==> config.mk <==
export PLATFORM = ihp-sg13g2
export DESIGN_NAME = subtrator_serial
export DESIGN_NICKNAME = d
export VERILOG_FILES = /design/src/rtl/subtrator_serial.sv
export SDC_FILE = /design/constraint.sdc
export NUM_CORES = 1
export LEC_CHECK = 0
export ABC_CLOCK_PERIOD_IN_PS = 1500
export BUFFER_PORTS_ARGS = -buffer_cell sg13g2_buf_2
export CORE_ASPECT_RATIO = 0.7
export CORE_MARGIN = 30
export CORE_UTILIZATION = 40
export DETAILED_ROUTE_END_ITERATION = 16
export MAX_ROUTING_LAYER = Metal4
export SLEW_MARGIN = 30
export SYNTH_ARGS = -nofsm -noshare
export SYNTH_HDL_FRONTEND = slang
export SYNTH_SLANG_ARGS = --single-unit
==> constraint.sdc <==
create_clock -name clk -period 1.5 [get_ports clk]
set_clock_uncertainty 0.1 [all_clocks]
set_input_delay 0.15 -clock clk [delete_from_list [all_inputs] [get_ports clk]]
set_output_delay 0.15 -clock clk [all_outputs]
set_load 0.05 [all_outputs]
==> src/rtl/subtrator_serial.sv <==
// rtl/subtrator_serial.sv - digit-serial subtractor d = a - b - bin with valid/ready handshake
module subtrator_serial #(
    parameter int WIDTH = 8,
    parameter int DIGIT = 1
) (
    input  logic             clk,
    input  logic             rst_n,
    input  logic             in_valid,
    output logic             in_ready,
    input  logic [WIDTH-1:0] a,
    input  logic [WIDTH-1:0] b,
    input  logic             bin,
    output logic             out_valid,
    input  logic             out_ready,
    output logic [WIDTH:0]   d,
    output logic             busy
);

    localparam int N  = WIDTH / DIGIT;
    localparam int CW = (N > 1) ? $clog2(N) : 1;

    typedef enum logic [1:0] {
        S_IDLE,
        S_CALC,
        S_DONE
    } state_t;

    state_t           state;
    state_t           state_nxt;
    logic [WIDTH-1:0] a_sh;
    logic [WIDTH-1:0] b_sh;
    logic             borrow;
    logic [CW-1:0]    cnt;
    logic [WIDTH:0]   result;
    logic [DIGIT:0]   digit_diff;
    logic             last_digit;

    // One digit of subtraction; the extra top bit of the difference is the borrow out.
    always_comb begin
        digit_diff = {1'b0, a_sh[DIGIT-1:0]} - {1'b0, b_sh[DIGIT-1:0]}
                   - {{DIGIT{1'b0}}, borrow};
        last_digit = (cnt == CW'(N - 1));
    end

    // State register.
    always_ff @(posedge clk or negedge rst_n) begin
        if (!rst_n) begin
            state <= S_IDLE;
        end else begin
            state <= state_nxt;
        end
    end

    // Next-state logic and state-only handshake outputs.
    always_comb begin
        state_nxt = state;
        in_ready  = 1'b0;
        out_valid = 1'b0;
        busy      = 1'b0;
        case (state)
            S_IDLE: begin
                in_ready = 1'b1;
                if (in_valid) begin
                    state_nxt = S_CALC;
                end
            end
            S_CALC: begin
                busy = 1'b1;
                if (last_digit) begin
                    state_nxt = S_DONE;
                end
            end
            S_DONE: begin
                out_valid = 1'b1;
                if (out_ready) begin
                    state_nxt = S_IDLE;
                end
            end
            default: state_nxt = S_IDLE;
        endcase
    end

    // Operand shifters, borrow, digit counter and result accumulation.
    always_ff @(posedge clk or negedge rst_n) begin
        if (!rst_n) begin
            a_sh   <= '0;
            b_sh   <= '0;
            borrow <= 1'b0;
            cnt    <= '0;
            result <= '0;
        end else begin
            case (state)
                S_IDLE: begin
                    if (in_valid) begin
                        a_sh   <= a;
                        b_sh   <= b;
                        borrow <= bin;
                        cnt    <= '0;
                        result <= '0;
                    end
                end
                S_CALC: begin
                    for (int i = 0; i < N; i++) begin
                        if (cnt == CW'(i)) begin
                            result[i*DIGIT +: DIGIT] <= digit_diff[DIGIT-1:0];
                        end
                    end
                    if (last_digit) begin
                        result[WIDTH] <= digit_diff[DIGIT];
                    end
                    borrow <= digit_diff[DIGIT];
                    a_sh   <= a_sh >> DIGIT;
                    b_sh   <= b_sh >> DIGIT;
                    cnt    <= cnt + CW'(1);
                end
                default: ;
            endcase
        end
    end

    // The result register is the output; it holds until the next acceptance.
    always_comb begin
        d = result;
    end

endmodule

==> results of run 1 <==
[metrics by stage]
step           utilization (%)  std cells
5_1_grt                   47.5        213
3_5_place_dp              45.3        202
6_report                  47.5        213
4_1_cts                   47.5        213
3_3_place_gp              45.3        202
2_1_floorplan                -        164
[power by group]
part           internal (W)  switching (W)
Clock              0.000221       0.000188
Sequential          0.00160       0.000148
Combinational      0.000479       0.000693
[final cells by class]
cell class                      instances  share of cell area [%]
Timing Repair Buffer                   48                    12.7
Clock inverter                          1                   0.166
Clock buffer                            9                    3.97
Sequential cell                        31                    46.2
Inverter                                8                    1.71
Multi-Input combinational cell        116                    35.3
[worst max-delay path, stage by stage (launching register included)]
cell,delay [ns]
dfrbpq_1,0.24
nand2b_2,0.22
inv_8,0.06
buf_1,0.16
buf_2,0.19
[cells in the final DEF, fill, tap and decap left out, drive strengths merged]
cell type and n:
dlygate4sd3 1, inv 9, nand2 19, mux2 7
dfrbpq 31, nand2b 3, nor2b 3, buf 56
a221oi 1, or2 3, nor3 3, xnor2 2
and2 23, a21o 4, nor2 5, and4 2
a21oi 16, nand4 1, nor4 2, nand3 1
a22oi 3, o21ai 18
[path summary, 6_finish.rpt]
path                                            from                  end  slack (ns)  cells after the start
worst min register to register   a_sh[4]$_DFFE_PN0P_  a_sh[4]$_DFFE_PN0P_        0.19                      2
worst min-delay path                            a[7]  a_sh[7]$_DFFE_PN0P_        0.01                      3
min in group asynchronous                      rst_n  b_sh[6]$_DFFE_PN0P_        0.08                      1
max in group asynchronous                      rst_n     d[1]$_DFFE_PN0P_        0.91                      2
worst max register to register  state[0]$_DFFE_PN0P_  b_sh[5]$_DFFE_PN0P_        0.22                      6
worst max-delay path            state[1]$_DFFE_PN0P_                 busy        0.16                      4
[registers in the layout, indices dropped and copies added, names as in the netlist]
| name | flops |
|---|---|
| borrow | 1 |
| state | 2 |
| a_sh | 8 |
| d | 9 |
| cnt | 3 |
| b_sh | 8 |
[logic make-up (layout without fill, tap and decap cells)]
family | after synthesis | count (layout) | share of synthesized area, %
buffers and inverters | 17 | 66 | 8.72
XOR/XNOR | 2 | 2 | 0.990
multiplexers | 7 | 7 | 4.33
AO/OA/AOI/OAI | 42 | 42 | 13.8
flip-flops | 31 | 31 | 51.8
AND/OR/NAND/NOR | 65 | 65 | 20.3
[timing repair]
item                                    CTS  global route
hold buffers                              1             0
hold endpoints to repair                  1             0
endpoints found under the setup margin    0             0
[routing by layer]
layer / vias up / routed length, microns / global-route usage (%)
Metal1: 678 / - / -
Metal2: 568 / 3060 / 9.19
Metal3: 22 / 2480 / 5.89
Metal4: 0 / 63 / 0
Metal5: - / 0 / -
==> flow_summary.toml, run 1 <==
[run_status]
status = "completed"

[logic_synthesis]
synth.most_common_cell = "dfrbpq_1"
netlist_top_cells_area = "dfrbpq_1, and2_1, o21ai_1"
synthesis.instances = 164
synth_sequential_area_ratio_pct = 51.8
yosys_top_cell_area_share_pct = 51.8
synthesis.nets = 185
synth_ff_type = "dfrbpq_1"
post_synth_most_frequent_cells = "dfrbpq_1, and2_1, nand2_1"
synth.cell_area_sq_mm = 0.00293
ys_types = 29
ys_seq_elements = 31
synth.avg_cell_area_sq_um = 17.9
synth_top_cell_by_area = "dfrbpq_1"
yosysWarningCount = 1

[place]
gp_congestion = 0.607
buffer_ports.inserted = 32
pre_cts_ws_ns = 0.250
dpl.hpwl_microns = 4480
placedInstanceArea_sq_mm = 0.00314

[setup_path]
worstSetupStartpointType = "flip-flop"
cp_data_required_time_ns = 1.25
cp.arrival_ns = 1.09
worst-path-max-fanout = 8
worstSetupPathType = "flip-flop to primary output"
end_kind = "primary output"

[global_route]
globalRoute.totalOverflow = 0
total_grt_usage_pct = 5.10
number_of_antenna_violations_at_the_first_check_in_global_routing = 0
grt_first_pass_wirelength_microns = 8610
first_global_vias = 1343
maximum_number_of_pins_on_one_net_before_global_route_repair = 9

[sta]
period_minus_slack_ns = 1.34
report.final.setup_viol = 0
final_max_slew_viols = 0
timing.max_slew.rel_slack_pct = 90.5
post-route-worst-setup-slack_ns = 0.163
timing.setup.tns_ns = 0
maxClockFrequency_mhz = 748
pins_over_their_fanout_limit = 0
timing.final.hold_violations = 0
finalCritPeriodShare_pct = 89.1
fin_worst_hold_slack_ns = 0.0109
slew_at_the_pin_with_the_worst_max_slew_slack_ns = 0.238
grt_setup_unrepaired = "no"

[clock_network]
cts_num_sinks = 31
cts_root_buf = "buf_4"
post-cts-setup-buffer-count = 0
cts_tree = "built"
worst_skew_pair.late_latency_ns = 0.22
cts_max_level = 3
cts_repair_resize_count = 0
cts.clk_slew.worst_paths_ns = 0.04
clock_path_buffers = 2
numCtsBuffers = 9

[route]
drtPass1Iterations = 4
drt_iter0_markers = 52
dr_total_vias = 1268
drt-total-wl_microns = 5600
drcViolationCount = 0
detail_route.vias_per_cell = 5.95
ant_nets = 0
routed_wire_length_per_instance_microns = 26.3

[floorplan]
num_io_pins = 33
tap_cell_count = 0
core_sq_mm = 0.00692
floorplan.initialDensity_pct = 42.4
fp.dieArea_sq_mm = 0.0214
die_w_microns = 162
floorplan.rows = 18
die_height_microns = 132

[final_layout]
seqCellArea_sq_mm = 0.00152
syn_to_final_growth_pct = 12.1
fin_nets = 235
layout.cell_area.non_filler_sq_mm = 0.00329
multiInputGateArea_sq_mm = 0.00116
fraction_of_layout_cells_with_a_size_suffix_above_1_pct = 23.9
fill_cells = 420
antennaDiodeCount = 0

[hold_path]
hold_class = "input port to flip-flop"

[power]
leakagePower_nw = 241
power-per-cell-area_mw_per_mm2 = 1010
fin_total_pwr_w = 0.00332
vdd_ir_drop_max_v = 0.00566

[run]
maxCapViolCount = 0
Power figures use the tool's default switching activity.
==> run 2: changes to the inputs <==
--- a/config.mk
+++ b/config.mk
@@ -10,9 +10,11 @@
 export CORE_ASPECT_RATIO = 0.7
 export CORE_MARGIN = 30
 export CORE_UTILIZATION = 40
+export CTS_BUF_LIST = sg13g2_buf_8
 export DETAILED_ROUTE_END_ITERATION = 16
 export MAX_ROUTING_LAYER = Metal4
 export SLEW_MARGIN = 30
 export SYNTH_ARGS = -nofsm -noshare
 export SYNTH_HDL_FRONTEND = slang
 export SYNTH_SLANG_ARGS = --single-unit
+export TNS_END_PERCENT = 1
==> run 2 against run 1 <==
Net effect:
- critical path depth unchanged
- via count is 0.71% lower
- power up 7.6%
- sequential share of layout area shrank 0.90 points
- count of clock-buffer cells in the layout stayed put
- design area up 2.0%
- setup slack better by 0.054 ns
- final cell count is 0.47% lower
- non-clock buffer count down 1
- largest power group unchanged
==> flow_summary.toml, run 2 (synthesized netlist as in run 1, its figures left out) <==
[setup_path]
worstSetupPathType = "flip-flop to primary output"
cp.arrival_ns = 1.03
worst_r2r_path_depth = 6
worst-path-max-fanout = 8
cp_data_required_time_ns = 1.25
end_kind = "primary output"
critical_path.reg2reg.startpoint = "state[0]$_DFFE_PN0P_"
worstSetupStartpointType = "flip-flop"
timing.reg2reg.setup_slack_ns = 0.24
worst_r2r_endpoint = "b_sh[5]$_DFFE_PN0P_"

[route]
drcViolationCount = 0
ant_nets = 0
drt_iter0_markers = 54
routed_wire_length_per_instance_microns = 26.4
drtPass1Iterations = 4
drt-total-wl_microns = 5600
detail_route.vias_per_cell = 5.94
dr_total_vias = 1259

[clock_network]
cts.clk_slew.worst_paths_ns = 0.02
cts_num_sinks = 31
post-cts-setup-buffer-count = 0
cts_repair_resize_count = 0
cts_root_buf = "buf_8"
clock_path_buffers = 2
numCtsBuffers = 9
cts_max_level = 3
cts_hold_repair.buffers = 0
worst_skew_pair.late_latency_ns = 0.16
cts_tree = "built"

[power]
power-per-cell-area_mw_per_mm2 = 1070
vdd_ir_drop_max_v = 0.00563
leakagePower_nw = 240

[global_route]
grt_first_pass_wirelength_microns = 8700
first_global_vias = 1345
number_of_antenna_violations_at_the_first_check_in_global_routing = 0
globalRoute.totalOverflow = 0
total_grt_usage_pct = 5.12
maximum_number_of_pins_on_one_net_before_global_route_repair = 9

[final_layout]
largest_register_ff_count = 9
fin_nets = 234
final_util_pct = 48.4
antennaDiodeCount = 0
commonest_non_fill_non_tap_cells_in_the_layout = "buf_2, dfrbpq_1, and2_1"
layout.cell_area.non_filler_sq_mm = 0.00335
syn_to_final_growth_pct = 14.3
fraction_of_layout_cells_with_a_size_suffix_above_1_pct = 24.1
layoutNonFillerInstCount = 212
fill_cells = 413
layout_commonest_cell = "buf_2"

[sta]
grt_setup_unrepaired = "no"
finalCritPeriodShare_pct = 85.5
report.final.setup_viol = 0
period_minus_slack_ns = 1.28
timing.max_slew.rel_slack_pct = 90.5
slew_at_the_pin_with_the_worst_max_slew_slack_ns = 0.239
pins_over_their_fanout_limit = 0
timing.setup.tns_ns = 0
timing.final.hold_violations = 0
maxClockFrequency_mhz = 780
final_max_slew_viols = 0

[floorplan]
num_io_pins = 33
floorplan.initialDensity_pct = 42.4
tap_cell_count = 0
floorplan.rows = 18
die_w_microns = 162
core_sq_mm = 0.00692
die_height_microns = 132
fp.dieArea_sq_mm = 0.0214

[run]
maxCapViolCount = 0

[hold_path]
holdPathEnd = "state[1]$_DFFE_PN0P_"
timing.hold.worst.start = "out_ready"
hold_class = "input port to flip-flop"
hold-path-cell-count = 2

[place]
gp_congestion = 0.607
dpl.hpwl_microns = 4480
placedInstanceArea_sq_mm = 0.00314
buffer_ports.inserted = 32
place_inst = 202

[run_status]
status = "completed"
==> run 2: cell count changes in the layout (fill, tap and decap cells not counted) <==
cell and change:
buf_4 -9, buf_8 +9, dlygate4sd3_1 -1
==> run 2: power by group <==
group          internal [W]  switching (W)
logic              0.000477       0.000695
registers           0.00160       0.000146
clock network      0.000440       0.000218
total               0.00252        0.00106
==> run 2: layout make-up <==
cell class                 count  area, sq um  area share [%]
timing repair buffer          47          401            12.0
inverter                       8         56.2            1.68
multi-input combinational    116         1160            34.6
clock inverter                 1         5.44           0.162
clock buffer                   9          212            6.33
sequential                    31         1520            45.3
==> run 2: per-layer routing <==
layer	GRT usage (%)	wire length [microns]
Metal2	9.29	3040
Metal3	5.88	2450
Metal4	0	111
Metal5	-	0
==> run 2: how the worst max path moves through the flow <==
stage                     endpoint  depth (start not counted)            startpoint  slack [ns]
2_1_floorplan     d[6]$_DFFE_PN0P_                          4  state[1]$_DFFE_PN0P_        0.44
3_3_place_gp   a_sh[5]$_DFFE_PN0P_                          5  state[1]$_DFFE_PN0P_        0.33
3_5_place_dp   a_sh[3]$_DFFE_PN0P_                          6  state[0]$_DFFE_PN0P_        0.25
4_1_cts                       busy                          4  state[1]$_DFFE_PN0P_        0.20
5_1_grt        a_sh[3]$_DFFE_PN0P_                          6  state[0]$_DFFE_PN0P_        0.13
6_report                      busy                          4  state[1]$_DFFE_PN0P_        0.22
==> run 2: worst max-delay path, cell delays in order (launching register included) <==
cell	delay [ns]
dfrbpq_1	0.23
nand2b_2	0.23
inv_8	0.06
buf_1	0.16
buf_2	0.19
==> run 2: through the flow <==
| stage | hold WS (ns) | setup slack (ns) | power [W] |
|---|---|---|---|
| after global routing | 0.0381 | 0.130 | 0.00376 |
| after CTS | 0.0346 | 0.197 | 0.00360 |
| final | 0.0409 | 0.218 | 0.00358 |
| after detailed placement | 0.178 | 0.250 | 0.00293 |
| after floorplan | 0.132 | 0.439 | 0.00278 |
| after global placement | 0.170 | 0.327 | 0.00288 |
==> run 3: changes to the inputs <==
--- a/config.mk
+++ b/config.mk
@@ -5,6 +5,7 @@
 export SDC_FILE = /design/constraint.sdc
 export NUM_CORES = 1
 export LEC_CHECK = 0
+export ABC_AREA = 1
 export ABC_CLOCK_PERIOD_IN_PS = 1500
 export BUFFER_PORTS_ARGS = -buffer_cell sg13g2_buf_2
 export CORE_ASPECT_RATIO = 0.7
==> run 3 against run 2 <==
Net effect:
- final cell count grew 17%
- maximum frequency grew 2.6%
- flip-flop and latch count is the same
- design area grew 1.6%
==> flow_summary.toml, run 3 <==
[floorplan]
floorplan.initialDensity_pct = 41.7
core_sq_mm = 0.00686
tap_cell_count = 0
floorplan.rows = 18
num_io_pins = 33
die_w_microns = 161
fp.dieArea_sq_mm = 0.0211
die_height_microns = 131

[final_layout]
antennaDiodeCount = 0
largest_register_ff_count = 9
commonest_non_fill_non_tap_cells_in_the_layout = "nand2_1, buf_2, dfrbpq_1"
layout_commonest_cell = "nand2_1"
syn_to_final_growth_pct = 19.0
fraction_of_layout_cells_with_a_size_suffix_above_1_pct = 19.8
fin_nets = 269

[sta]
slew_at_the_pin_with_the_worst_max_slew_slack_ns = 0.216
timing.final.hold_violations = 0
maxClockFrequency_mhz = 800
report.final.setup_viol = 0
grt_setup_unrepaired = "no"
timing.setup.tns_ns = 0
pins_over_their_fanout_limit = 0
post-route-worst-setup-slack_ns = 0.250
finalCritPeriodShare_pct = 83.3
period_minus_slack_ns = 1.25
final_max_slew_viols = 0
timing.max_slew.rel_slack_pct = 91.4

[route]
detail_route.wirelength.metal2_microns = 2630
metal3_wirelength_microns = 2980
detail_route.vias_per_cell = 5.40
drt_iter0_markers = 61
routed_wire_length_per_instance_microns = 22.8
dr_total_vias = 1334
drcViolationCount = 0
wl_metal4_microns = 22
drt-total-wl_microns = 5630
drtPass1Iterations = 4
ant_nets = 0

[clock_network]
cts.clk_slew.worst_paths_ns = 0.02
numCtsBuffers = 9
cts_repair_resize_count = 0
clock_path_buffers = 2
cts_num_sinks = 31
cts_root_buf = "buf_8"
cts_max_level = 3
cts_tree = "built"
worst_skew_pair.late_latency_ns = 0.17
post-cts-setup-buffer-count = 0
cts_hold_repair.buffers = 0

[logic_synthesis]
synth_top_cell_by_area = "dfrbpq_1"
synth.most_common_cell = "nand2_1"
yosysWarningCount = 1
synth_sequential_area_ratio_pct = 53.0
synthesis.instances = 196
netlist_top_cells_area = "dfrbpq_1, nand2_1, nor2_1"
synthesis.nets = 217
synth_ff_type = "dfrbpq_1"
ys_types = 17
synth.cell_area_sq_mm = 0.00286
post_synth_most_frequent_cells = "nand2_1, dfrbpq_1, nor2_1"
yosys_top_cell_area_share_pct = 53.0
ys_seq_elements = 31
synth.avg_cell_area_sq_um = 14.6

[setup_path]
worstSetupPathType = "flip-flop to primary output"
worstSetupStartpointType = "flip-flop"
cp.arrival_ns = 1.00
worst_path_largest_cell_delay_ns = 0.24
worstPathCellList = "nand2_2, inv_2, buf_1, buf_2"
cp_data_required_time_ns = 1.25
worst-path-max-fanout = 8
cpMaxStageDelayCell = "dfrbpq_1"
end_kind = "primary output"

[place]
dpl.hpwl_microns = 4500
pre_cts_ws_ns = 0.333
gp_congestion = 0.637
buffer_ports.inserted = 32

[global_route]
first_global_vias = 1488
grt_first_pass_wirelength_microns = 9060
total_grt_usage_pct = 5.40
globalRoute.totalOverflow = 0
number_of_antenna_violations_at_the_first_check_in_global_routing = 0
maximum_number_of_pins_on_one_net_before_global_route_repair = 9

[run_status]
status = "completed"

[power]
vdd_ir_drop_max_v = 0.00530
power-per-cell-area_mw_per_mm2 = 1120
leakagePower_nw = 234

[run]
maxCapViolCount = 0

[hold_path]
hold_class = "input port to flip-flop"
[run 3: layout make-up]
cell class,instances,area [sq um]
clock buffer,9,212
sequential,31,1520
fill,416,3450
multi-input combinational,137,1140
timing repair buffer,49,415
clock inverter,1,5.44
inverter,20,114
[run 3: worst max-delay path: cells and delay by family (launching register included)]
kind          cells  cell delay (ns)
flops             1             0.24
buf+inv           3             0.47
simple gates      1             0.13
[run 3: metrics by stage]
step	std cells	hold slack, ns	power [W]	util [%]	area (sq um)
after floorplan	196	0.147	0.00283	-	2860
after global placement	237	0.182	0.00316	46.5	3190
after detailed placement	237	0.190	0.00318	46.5	3190
after CTS	247	0.0566	0.00387	49.7	3410
after global routing	247	0.0619	0.00409	49.7	3410
final	247	0.0633	0.00383	49.7	3410
[run 3: report_power, final]
part           internal, W  switching, W
Combinational     0.000464      0.000890
Clock             0.000441      0.000236
Sequential         0.00167      0.000129
[run 3: kinds of logic (layout without fill, tap and decap cells)]
family	after synthesis	count (layout)	synth area share, %
AOI/OAI and AO/OA	34	34	10.8
buffers and inverters	28	79	7.10
DFF	31	31	53.0
and+or+nand+nor	103	103	29.1
[run 3: final timing paths]
path / slack, ns / endpoint / depth (start not counted) / start
max: 0.25 / busy / 4 / state[0]$_DFFE_PN0P_
max in group asynchronous: 0.89 / a_sh[2]$_DFFE_PN0P_ / 2 / rst_n
min: 0.06 / a_sh[7]$_DFFE_PN0P_ / 3 / a[7]
max reg2reg: 0.33 / b_sh[4]$_DFFE_PN0P_ / 6 / state[0]$_DFFE_PN0P_
min reg2reg: 0.20 / a_sh[7]$_DFFE_PN0P_ / 2 / a_sh[7]$_DFFE_PN0P_
min in group asynchronous: 0.13 / d[4]$_DFFE_PN0P_ / 1 / rst_n
[run 3: metal layers]
metal / track usage [%] / vias up / part of all wire [%]
Metal5: - / - / 0
Metal4: 0 / 0 / 0.39
Metal3: 7.46 / 2 / 53
Metal2: 8.15 / 576 / 47
Metal1: - / 756 / -
